## config.mk

```make
export PLATFORM = asap7
export DESIGN_NAME = pc_alu_datapath
export DESIGN_NICKNAME = d
export VERILOG_FILES = /design/src/rtl/pc_alu_datapath.sv
export SDC_FILE = /design/constraint.sdc
export NUM_CORES = 1
export LEC_CHECK = 0
export ABC_AREA = 1
export BUFFER_PORTS_ARGS = -buffer_cell BUFx2_ASAP7_75t_R
export CAP_MARGIN = 20
export CORE_ASPECT_RATIO = 1.75
export CORE_MARGIN = 3
export CORE_UTILIZATION = 32
export CORNER = TC
export DETAILED_ROUTE_END_ITERATION = 6
export HOLD_SLACK_MARGIN = 5.0
export PLACE_DENSITY = 0.52
export REMOVE_ABC_BUFFERS = 1
export SETUP_SLACK_MARGIN = 15.0
export SLEW_MARGIN = 15
export SYNTH_ARGS = -nofsm -noshare
export SYNTH_HDL_FRONTEND = slang
export SYNTH_SLANG_ARGS = --single-unit
```

## constraint.sdc

```tcl
# times in ps, capacitances in fF
create_clock -name clk -period 971 [get_ports clk]
set_input_delay 194.2 -clock clk [delete_from_list [all_inputs] [get_ports clk]]
set_output_delay 194.2 -clock clk [all_outputs]
set_load 1 [all_outputs]
```

## src/rtl/pc_alu_datapath.sv

```systemverilog
// Execution and sequencing slice of the 8-bit core: program counter, ALU with zero flag,
// PC-relative jump adder and next-PC selection between branch, stack return and increment.
module pc_alu_datapath (
  input  logic       clk,
  input  logic       reset,
  input  logic [1:0] c_alu,
  input  logic [7:0] a,
  input  logic [7:0] b,
  input  logic       c_cond,
  input  logic       c_stack,
  input  logic [7:0] j_offset,
  input  logic [7:0] pc_stack,
  output logic [7:0] pc_count,
  output logic [7:0] pc_jump,
  output logic [7:0] d_alu,
  output logic       zero
);

  logic [7:0] pc_q;
  logic [7:0] pc_d;
  logic [7:0] pc_load;
  logic       load;

  always_comb begin
    d_alu = 8'h00;
    case (c_alu)
      2'b00:   d_alu = a + b;
      2'b01:   d_alu = a - b;
      2'b10:   d_alu = a & b;
      default: d_alu = a | b;
    endcase
  end

  assign zero = (d_alu == 8'h00);

  // Offset is two's complement; the 8-bit wrap makes 8'h80..8'hFF jump backwards.
  assign pc_jump = pc_q + j_offset;

  // A stack return wins over a taken conditional branch.
  assign load    = (c_cond & zero) | c_stack;
  assign pc_load = c_stack ? pc_stack : pc_jump;
  assign pc_d    = load ? pc_load : pc_q + 8'd1;

  always_ff @(posedge clk or negedge reset) begin
    if (!reset) begin
      pc_q <= 8'h00;
    end else begin
      pc_q <= pc_d;
    end
  end

  assign pc_count = pc_q;

endmodule

```

==> results of run 1 <==
## final cells by class
type                            instances  area, µm²  area share [%]
Multi-Input combinational cell        251      29.29           67.17
Timing Repair Buffer                   62      4.520           10.36
Inverter                               63      3.076           7.054
Sequential cell                         8      3.033           6.954
Tap cell                              104      3.033           6.954
Tie cell                                8     0.3499          0.8024
Clock buffer                            3     0.3062          0.7021
## worst max-delay path, cell delays in order
cell and delay, ps:
BUFx2_ASAP7_75t_R 58, INVx11_ASAP7_75t_R 24, NAND2x2_ASAP7_75t_R 51, AOI21x1_ASAP7_75t_R 31, OAI21x1_ASAP7_75t_R 34, AOI21x1_ASAP7_75t_R 32, NAND2x1_ASAP7_75t_R 25, INVx1_ASAP7_75t_R 13
OAI21x1_ASAP7_75t_R 17, NOR2x1_ASAP7_75t_R 16, NAND2x1_ASAP7_75t_R 15, NOR2x1_ASAP7_75t_R 17, NAND2x2_ASAP7_75t_R 19, NOR2x1_ASAP7_75t_R 12, BUFx2_ASAP7_75t_R 23
## layout by cell type (no fill, tap or decap), drive strengths merged, types with 6 or more instances in the layout
cell type  netlist  routed
AND2            18      18
AO21            15      15
AOI21           48      48
BUF             18      65
DFFASRHQN        8       8
FA               7       7
INV             63      63
NAND2           36      36
NAND3           16      16
NOR2            34      34
NOR3             6       6
OAI21           49      49
TIEHI            1       8
XOR2            11      11
## how the worst max path moves through the flow
| stage | start | to | depth (start not counted) |
|---|---|---|---|
| final | c_alu[1] | zero | 15 |
| after global routing | c_alu[1] | zero | 15 |
| after CTS | c_alu[1] | zero | 15 |
| after floorplan | j_offset[0] | pc_jump[7] | 15 |
| after global placement | c_alu[1] | zero | 15 |
| after detailed placement | c_alu[1] | zero | 15 |
## layer usage
metal | GRT usage [%] | wire length [µm]
M7 | 0 | 0
M6 | 0 | 0
M5 | 1.833 | 58
M4 | 1.600 | 81
M3 | 8.672 | 487
M2 | 7.119 | 303
## logic make-up (layout without fill, tap and decap cells)
| family | Yosys count | after routing | share of synthesized area [%] |
|---|---|---|---|
| AO/OA/AOI/OAI | 117 | 117 | 35.53 |
| adder cells (fa/ha/maj) | 7 | 7 | 3.822 |
| XOR/XNOR | 13 | 13 | 5.577 |
| buffers and inverters | 81 | 128 | 13.42 |
| AND/OR/NAND/NOR | 114 | 114 | 33.42 |
| flip-flops | 8 | 8 | 8.112 |
| other | 1 | 8 | 0.1170 |
## stage by stage
stage	hold slack, ps	instances	worst slack, ps	utilization [%]
floorplan	97.74	330	276.5	-
global placement	104.5	496	184.1	38.08
detailed placement	105.5	496	180.1	38.08
CTS	105.5	499	178.7	38.35
global route	109.3	499	155.7	38.35
finish	105.4	499	181.0	38.35
## power by group
part	internal, µW	switching (µW)
logic	27.7	39.0
registers	10.2	2.01
clock network	5.53	3.62
total	43.4	44.6
==> results.ini, run 1 <==
[critical_path]
r2r_cells=16
setup.worst_path.start_class=input pin
timing.critical_path.fanout_max=18
critical_path_required_ps=777
reg2reg_slack_ps=498
worst-setup-path-type=input pin to output pin
timing.rr.start=pc_count[0]$_DFF_PN0_
worst_ep_arrival_time_ps=596
critical_path.reg2reg.endpoint=pc_count[7]$_DFF_PN0_
worst_setup_path_end_kind=output pin

[route]
avgViaCountPerCell=5.619
number_of_nets_still_failing_antenna_checks_after_routing=0
drt-initial-drc-count=19
drc_errors=0
route.vias.total=2804
detailedRoute.firstPassIterationCount=4
routed_wl_um=931
drt-wirelength-per-cell_um=1.866

[timing]
report.final.setup_viol=0
max_slew_margin_pct=56.74
grt_setup_unrepaired=false
tns_ps=0
timing.final.hold_violations=0
fin_crit_sh_pct=81.36
worst_slew_pin_slew_ps=138.4
drv_slew=0
fmax_mhz=1266
clock-skew-final_ps=1.447
finalCriticalPeriod_ps=790.0

[synth]
total_standard_cell_area_after_synthesis_um2=37.38
synth_sequential_area_ratio_pct=8.112
synthCells=341
post_synth.cell_area_avg_um2=0.1096
most_frequent_cell_after_synthesis=INVx1_ASAP7_75t_R
yosys_most_used_dff=DFFASRHQNx1_ASAP7_75t_R
synth_top_area_share_pct=15.29
yosys_warnings=1
ys_top_cells_by_count=INVx1_ASAP7_75t_R, OAI21x1_ASAP7_75t_R, AOI21x1_ASAP7_75t_R, NAND2x1_ASAP7_75t_R, NOR2x1_ASAP7_75t_R
asyncSetResetFlopFracSynth_pct=100.0
synth-seq-cells=8
synth_area_leaders=OAI21x1_ASAP7_75t_R, AOI21x1_ASAP7_75t_R, DFFASRHQNx1_ASAP7_75t_R, NAND2x1_ASAP7_75t_R, NOR2x1_ASAP7_75t_R
netlist-cell-type-count=34
synth_top_area_cell=OAI21x1_ASAP7_75t_R

[clock_network]
cts.root.buffer_cell=BUFx4_ASAP7_75t_R
htreeDepth=1
cts_repair_resize_count=0
tritoncts=built
numCtsBuffers=3
cts.sink_count=8
cts.repair_timing.setup_buffer_count=0
cts-hold-fix-buffers=0
clock_latency_reported_for_the_late_side_of_the_worst_skew_pair_ps=47
path_clk_slew_ps=13
cts_buffer_depth=2

[die]
die-height_um=20.30
die_footprint_um2=287.6
standard_cell_core_area_um2=113.7
ioPinCount=63
die_width_um=14.17
rows=52
start_util_pct=32.87

[min_path]
hold-path-cell-count=2
holdCritPathClass=flip-flop to flip-flop
hold_path.startpoint=pc_count[0]$_DFF_PN0_
worst_hold_path.endpoint=pc_count[0]$_DFF_PN0_

[place]
globalplace.congestion=0.5317
post_dp_cell_area_um2=43.30
detailed_place_hpwl_um=866
portBuffers=62

[global_route]
grt_use_total_pct=3.982
grt_pass1_wl_mm=1.464
first_global_vias=2841
grt_start_max_net_pins=19
grt_remaining_overflow=0

[layout]
fin_nets=442
fillCellCount=644
largest_register_ffs=8
insertedDiodeCount=0
syn2layout_area_growth_pct=16.65
stdcell_area_um2=43.61
layout-drive-gt1-share_pct=29.87

[status]
status=completed

[power]
fin_total_pwr_uw=88.08
power_density_nw_per_um2=2020
total_leakage_power_uw=0.02781
power.ir.vdd_worst_mv=0.3849

[job]
max-cap-violations=0

Power figures use the tool's default switching activity.
==> run 2, diff against run 1 <==
==> constraint.sdc (replaced) <==
# times in ps, capacitances in fF
create_clock -name clk -period 820 [get_ports clk]
set_input_delay 164 -clock clk [delete_from_list [all_inputs] [get_ports clk]]
set_output_delay 164 -clock clk [all_outputs]
set_load 1 [all_outputs]
==> run 2 against run 1 <==
Net effect: via count down 1.1%; largest power group unchanged; core utilization unchanged; critical path type unchanged; register-to-register slack worse by 150 ps.
==> results.ini, run 2 (same netlist as run 1, synthesis figures left out) <==
[status]
status=completed  ; unchanged

[layout]
largest_register_ffs=8  ; unchanged
most_frequent_cells_in_the_layout=BUFx2_ASAP7_75t_R, INVx1_ASAP7_75t_R, OAI21x1_ASAP7_75t_R  ; unchanged
stdcell_count=499  ; unchanged
final_common_cell=BUFx2_ASAP7_75t_R  ; unchanged
syn2layout_area_growth_pct=16.65  ; unchanged
stdcell_area_um2=43.61  ; unchanged
insertedDiodeCount=0  ; unchanged
layout-drive-gt1-share_pct=29.87  ; unchanged
fin_nets=442  ; unchanged

[place]
dp.cells=496  ; unchanged
globalplace.congestion=0.5315  ; was 0.5317
detailed_place_hpwl_um=865.1  ; was 866 µm
post_place_setup_slack_ps=88.85  ; was 180.1 ps
post_dp_cell_area_um2=43.30  ; unchanged
portBuffers=62  ; unchanged

[power]
combinationalPowerShare_pct=75.8  ; was 75.7%
seq_power_share_pct=13.9  ; about the same
power.ir.vdd_worst_mv=0.4366  ; was 0.3849 mV
p_int_uw=51.42  ; was 43.42 µW
total_leakage_power_uw=0.02781  ; unchanged
pwr-share-clk_pct=10.3  ; was 10.4%
netSwitchingPower_uw=52.71  ; was 44.63 µW
power.switching_fraction_pct=50.61  ; was 50.67%
power_density_nw_per_um2=2388  ; was 2020 nW/µm²

[critical_path]
critPathMostFrequentCell=NOR2x1_ASAP7_75t_R  ; unchanged
worst_path_max_stage_delay_ps=58  ; about the same
worst_path_dominant_cell_family=simple AND/OR/NAND/NOR gates  ; unchanged
setup.worst_path.start_class=input pin  ; unchanged
worstPathCellList=BUFx2 -> INVx11 -> NAND2x2 -> AOI21x1 -> OAI21x1 -> AOI21x1 -> NAND2x1 -> INVx1 -> OAI21x1 -> NOR2x1 -> NAND2x1 -> NOR2x1 -> NAND2x2 -> NOR2x1 -> BUFx2  ; unchanged
reg2reg_slack_ps=349  ; was 498 ps
r2r_cells=16  ; unchanged
cp.buffers_inverters=4  ; unchanged
worst_setup_path_end_kind=output pin  ; unchanged
critical_path.reg2reg.endpoint=pc_count[7]$_DFF_PN0_  ; unchanged
worst_ep_arrival_time_ps=566  ; was 596 ps
crit_path_top_delay_cell=BUFx2_ASAP7_75t_R  ; unchanged
worst-setup-path-type=input pin to output pin  ; unchanged
timing.rr.start=pc_count[0]$_DFF_PN0_  ; unchanged
timing.critical_path.fanout_max=18  ; unchanged
critical_path_required_ps=656  ; was 777 ps

[die]
rows=52  ; unchanged
die_width_um=14.17  ; unchanged
start_util_pct=32.87  ; unchanged
die-height_um=20.30  ; unchanged
die_footprint_um2=287.6  ; unchanged
ioPinCount=63  ; unchanged
standard_cell_core_area_um2=113.7  ; unchanged

[route]
route.m3.wl_um=481  ; was 487 µm
avgViaCountPerCell=5.555  ; was 5.619
routed_wl_um=934  ; was 931 µm
route.vias.total=2772  ; was 2804
routedLengthm2_um=302  ; was 303 µm
wl_m4_um=86  ; was 81 µm
detailedRoute.firstPassIterationCount=2  ; was 4
drt-initial-drc-count=12  ; was 19
number_of_nets_still_failing_antenna_checks_after_routing=0  ; unchanged
drt-wirelength-per-cell_um=1.872  ; was 1.866 µm
drc_errors=0  ; unchanged

[timing]
clock-skew-final_ps=1.448  ; was 1.447 ps
tns_ps=0  ; unchanged
fmax_mhz=1370
worst_slew_pin_slew_ps=137.8  ; was 138.4 ps
timing.final.hold_violations=0  ; unchanged
setup_ws_ps=89.96  ; was 181.0 ps
finalCriticalPeriod_ps=730.0
max_slew_margin_pct=56.94  ; was 56.74%
fin_crit_sh_pct=89.03
grt_setup_unrepaired=false  ; unchanged
drv_slew=0  ; unchanged
report.final.setup_viol=0  ; unchanged
fin_worst_hold_slack_ps=105.7  ; was 105.4 ps

[clock_network]
cts.repair_timing.setup_buffer_count=0  ; unchanged
cts.root.buffer_cell=BUFx4_ASAP7_75t_R  ; unchanged
cts_buffer_depth=2  ; unchanged
cts.sink_count=8  ; unchanged
tritoncts=built  ; unchanged
path_clk_slew_ps=13  ; about the same
htreeDepth=1  ; unchanged
cts-hold-fix-buffers=0  ; unchanged
cts_repair_resize_count=0  ; unchanged
numCtsBuffers=3  ; unchanged
clock_latency_reported_for_the_late_side_of_the_worst_skew_pair_ps=47  ; about the same

[global_route]
grt_use_total_pct=3.978  ; was 3.982%
first_global_vias=2851  ; was 2841
grt_pass1_wl_mm=1.458  ; was 1.464 mm
grt_remaining_overflow=0  ; unchanged
grt_start_max_net_pins=19  ; unchanged

[min_path]
hold-path-cell-count=3  ; was 2
holdCritPathClass=flip-flop to flip-flop  ; unchanged
worst_hold_path.endpoint=pc_count[1]$_DFF_PN0_  ; was pc_count[0]$_DFF_PN0_
hold_path.startpoint=pc_count[1]$_DFF_PN0_  ; was pc_count[0]$_DFF_PN0_

[job]
max-cap-violations=0  ; unchanged

==> run 2: power groups by stage <==
| stage | Combinational, µW | Sequential (µW) | Clock [µW] |
|---|---|---|---|
| 2_1_floorplan | 58.2 | 14.4 | 0 |
| 6_report | 79.0 | 14.5 | 10.7 |
| 3_5_place_dp | 80.7 | 14.7 | 0 |
| 5_1_grt | 84.6 | 14.7 | 11.5 |
| 4_1_cts | 80.8 | 14.5 | 10.9 |
| 3_3_place_gp | 80.2 | 14.6 | 0 |
==> run 2: per-stage QoR <==
stage / util (%) / total power [µW]
after detailed placement: 38.08 / 95.38
final: 38.35 / 104.2
after floorplan: - / 72.65
after CTS: 38.35 / 106.2
after global routing: 38.35 / 110.8
after global placement: 38.08 / 94.81
==> run 2: how the worst max path moves through the flow <==
stage,from,to,slack [ps],cells after the start
after floorplan,j_offset[0],pc_jump[7],186,15
final,c_alu[1],zero,90,15
after global routing,c_alu[1],zero,64,15
after CTS,c_alu[1],zero,89,15
after global placement,c_alu[1],zero,94,15
after detailed placement,c_alu[1],zero,89,15
==> run 2: routing by layer <==
layer / track usage, % / share of wire [%] / up-vias
M1: - / - / 1170
M2: 7.035 / 32 / 1472
M3: 8.662 / 51 / 102
M4: 1.670 / 9.2 / 28
M5: 1.847 / 6.6 / 0
M6: 0 / 0 / 0
M7: 0 / 0 / -
==> run 2: tightest hold or removal path: cells and delay by family, from the launching register on <==
family	cells	cell delay (ps)
DFF	1	63
xor gates and xnor gates	1	31
and+or+nand+nor	2	24
==> run 2: cell type report <==
cell class	count	area, µm²
multi-input cells	251	29.29
well taps	104	3.033
fillers	624	70.12
flip-flops and latches	8	3.033
clock buffers	3	0.3062
tie cells	8	0.3499
inverters	63	3.076
repair buffers	62	4.520
==> run 3, diff against run 2 <==
--- a/config.mk
+++ b/config.mk
@@ -6,15 +6,15 @@
 export NUM_CORES = 1
 export LEC_CHECK = 0
 export ABC_AREA = 1
-export BUFFER_PORTS_ARGS = -buffer_cell BUFx2_ASAP7_75t_R
 export CAP_MARGIN = 20
 export CORE_ASPECT_RATIO = 1.75
 export CORE_MARGIN = 3
-export CORE_UTILIZATION = 32
+export CORE_UTILIZATION = 30
 export CORNER = TC
 export DETAILED_ROUTE_END_ITERATION = 6
+export DONT_BUFFER_PORTS = 1
 export HOLD_SLACK_MARGIN = 5.0
-export PLACE_DENSITY = 0.52
+export PLACE_DENSITY = 0.45
 export REMOVE_ABC_BUFFERS = 1
 export SETUP_SLACK_MARGIN = 15.0
 export SLEW_MARGIN = 15
==> constraint.sdc (replaced) <==
# times in ps, capacitances in fF
create_clock -name clk -period 820 [get_ports clk]
set_input_delay 164 -clock clk [delete_from_list [all_inputs] [get_ports clk]]
set_output_delay 164 -clock clk [all_outputs]
set_load 2 [all_outputs]
==> run 3 against run 2 <==
Net effect: sequential share of layout area increased by 0.79 points; via count shrank 7.5%; critical path depth is the same; register-to-register slack got worse by 13 ps; critical endpoint is now pc_jump[7]; largest cell class unchanged.
==> results.ini, run 3 (same netlist as run 1, synthesis figures left out) <==
[status]
status=completed  ; unchanged

[route]
detailedRoute.firstPassIterationCount=4  ; was 2
number_of_nets_still_failing_antenna_checks_after_routing=0  ; unchanged
drc_errors=0  ; unchanged
avgViaCountPerCell=5.838  ; was 5.555
routed_wl_um=938  ; was 934 µm
drt-initial-drc-count=25  ; was 12
route.vias.total=2563  ; was 2772
drt-wirelength-per-cell_um=2.137  ; was 1.872 µm

[die]
die-height_um=20.77  ; was 20.30 µm
start_util_pct=31.21  ; was 32.87%
rows=53  ; was 52
die_width_um=14.44  ; was 14.17 µm
ioPinCount=63  ; unchanged
die_footprint_um2=299.8  ; was 287.6 µm²
standard_cell_core_area_um2=119.8  ; was 113.7 µm²

[layout]
stdcell_count=439  ; was 499
syn2layout_area_growth_pct=4.720  ; was 16.65%
largest_register_ffs=8  ; unchanged
insertedDiodeCount=0  ; unchanged
layout-drive-gt1-share_pct=16.82  ; was 29.87%
most_frequent_cells_in_the_layout=INVx1_ASAP7_75t_R, OAI21x1_ASAP7_75t_R, AOI21x1_ASAP7_75t_R  ; was BUFx2_ASAP7_75t_R, INVx1_ASAP7_75t_R, OAI21x1_ASAP7_75t_R
final_common_cell=INVx1_ASAP7_75t_R  ; was BUFx2_ASAP7_75t_R
fin_nets=380  ; was 442
fin_util_pct=32.68  ; was 38.35%

[clock_network]
htreeDepth=1  ; unchanged
path_clk_slew_ps=14  ; was 13 ps
cts-hold-fix-buffers=0  ; unchanged
cts_buffer_depth=2  ; unchanged
cts.root.buffer_cell=BUFx4_ASAP7_75t_R  ; unchanged
cts.repair_timing.setup_buffer_count=0  ; unchanged
cts_repair_resize_count=0  ; unchanged
cts.sink_count=8  ; unchanged
numCtsBuffers=3  ; unchanged
tritoncts=built  ; unchanged
clock_latency_reported_for_the_late_side_of_the_worst_skew_pair_ps=47  ; about the same

[timing]
clock-skew-final_ps=1.222  ; was 1.448 ps
fmax_mhz=1525  ; was 1370 MHz
fin_crit_sh_pct=79.94  ; was 89.03%
grt_setup_unrepaired=false  ; unchanged
tns_ps=0  ; unchanged
max_slew_margin_pct=58.12  ; was 56.94%
report.final.setup_viol=0  ; unchanged
finalCriticalPeriod_ps=655.5  ; was 730.0 ps
setup_ws_ps=164.5  ; was 89.96 ps
worst_slew_pin_slew_ps=134.0  ; was 137.8 ps
timing.final.hold_violations=0  ; unchanged
drv_slew=0  ; unchanged

[critical_path]
worst_ep_arrival_time_ps=492  ; was 566 ps
critical_path_required_ps=656  ; about the same
critical_path.reg2reg.endpoint=pc_count[6]$_DFF_PN0_  ; was pc_count[7]$_DFF_PN0_
worst_setup_path_end_kind=output pin  ; unchanged
worst-setup-path-type=input pin to output pin  ; unchanged
reg2reg_slack_ps=337  ; was 349 ps
setup.worst_path.start_class=input pin  ; unchanged
timing.rr.start=pc_count[0]$_DFF_PN0_  ; unchanged
timing.critical_path.fanout_max=2  ; was 18
r2r_cells=14  ; was 16

[global_route]
top_usage_layer=M3  ; unchanged
grt_start_max_net_pins=19  ; unchanged
m2_layer_usage_reported_by_global_route_pct=6.477  ; was 7.035%
gr-usage-m3_pct=7.728  ; was 8.662%
grt_use_total_pct=3.811  ; was 3.978%
first_global_vias=2561  ; was 2851
grt_pass1_wl_mm=1.443  ; was 1.458 mm
m4_usage_pct=2.138  ; was 1.670%
grt_remaining_overflow=0  ; unchanged

[power]
p_int_uw=42.93  ; was 51.42 µW
seq_power_share_pct=15.8  ; was 13.9%
power.switching_fraction_pct=53.42  ; was 50.61%
power.ir.vdd_worst_mv=0.4772  ; was 0.4366 mV
combinationalPowerShare_pct=72.4  ; was 75.8%
netSwitchingPower_uw=49.26  ; was 52.71 µW
total_leakage_power_uw=0.02350  ; was 0.02781 µW
pwr-share-clk_pct=11.9  ; was 10.3%
power_density_nw_per_um2=2356  ; was 2388 nW/µm²

[min_path]
holdCritPathClass=input pin to async pin  ; was flip-flop to flip-flop

[place]
detailed_place_hpwl_um=855.6  ; was 865.1 µm
globalplace.congestion=0.5101  ; was 0.5315
post_place_setup_slack_ps=159.9  ; was 88.85 ps
portBuffers=0  ; was 62
dp.cells=436  ; was 496

[job]
max-cap-violations=0  ; unchanged

[run 3: changes by cell type in the layout (fill, tap and decap cells not counted), sizes merged]
cell,change
BUF,-62
[run 3: worst max-delay path: stages]
cell	delay (ps)
INVx1_ASAP7_75t_R	7
NOR2x1_ASAP7_75t_R	13
FAx1_ASAP7_75t_R	26
INVx1_ASAP7_75t_R	18
FAx1_ASAP7_75t_R	24
INVx1_ASAP7_75t_R	19
FAx1_ASAP7_75t_R	31
FAx1_ASAP7_75t_R	27
INVx1_ASAP7_75t_R	19
FAx1_ASAP7_75t_R	19
INVx1_ASAP7_75t_R	19
FAx1_ASAP7_75t_R	21
XOR2x2_ASAP7_75t_R	38
XOR2x2_ASAP7_75t_R	28
INVx1_ASAP7_75t_R	16
[run 3: metal layers]
metal / up-vias / part of all wire, % / wire length (µm)
M1: 1046 / - / -
M2: 1398 / 31 / 295
M3: 92 / 48 / 449
M4: 27 / 11 / 106
M5: 0 / 9.1 / 85
M6: 0 / 0 / 0
M7: - / 0 / 0
[run 3: power groups by stage]
stage               logic, µW  registers, µW  clock network, µW
finish                   66.7           14.5               10.9
global route             71.6           14.8               11.7
CTS                      68.5           14.6               11.1
detailed placement       68.4           14.8                  0
global placement         68.3           14.8                  0
floorplan                61.5           14.4                  0
[run 3: worst max-delay path by stage]
stage / from / to / slack [ps] / depth (start not counted)
finish: j_offset[0] / pc_jump[7] / 164 / 15
global route: j_offset[0] / pc_jump[7] / 144 / 15
CTS: j_offset[0] / pc_jump[7] / 159 / 15
detailed placement: j_offset[0] / pc_jump[7] / 160 / 15
global placement: j_offset[0] / pc_jump[7] / 162 / 15
floorplan: j_offset[0] / pc_jump[7] / 181 / 15
[run 3: area by class of cell]
class / instances / area [µm²]
clock buffers: 3 / 0.3062
fillers: 663 / 80.63
inverters: 63 / 3.076
multi-input cells: 251 / 29.29
flip-flops and latches: 8 / 3.033
well taps: 106 / 3.091
tie cells: 8 / 0.3499
[run 3: metrics by stage]
stage | hold WS (ps) | power [µW] | cell area (µm²)
CTS | 90.89 | 94.25 | 39.15
global route | 89.86 | 98.08 | 39.15
floorplan | 97.74 | 75.90 | 35.75
detailed placement | 105.3 | 83.20 | 38.84
global placement | 105.6 | 83.08 | 38.84
finish | 91.66 | 92.21 | 39.15
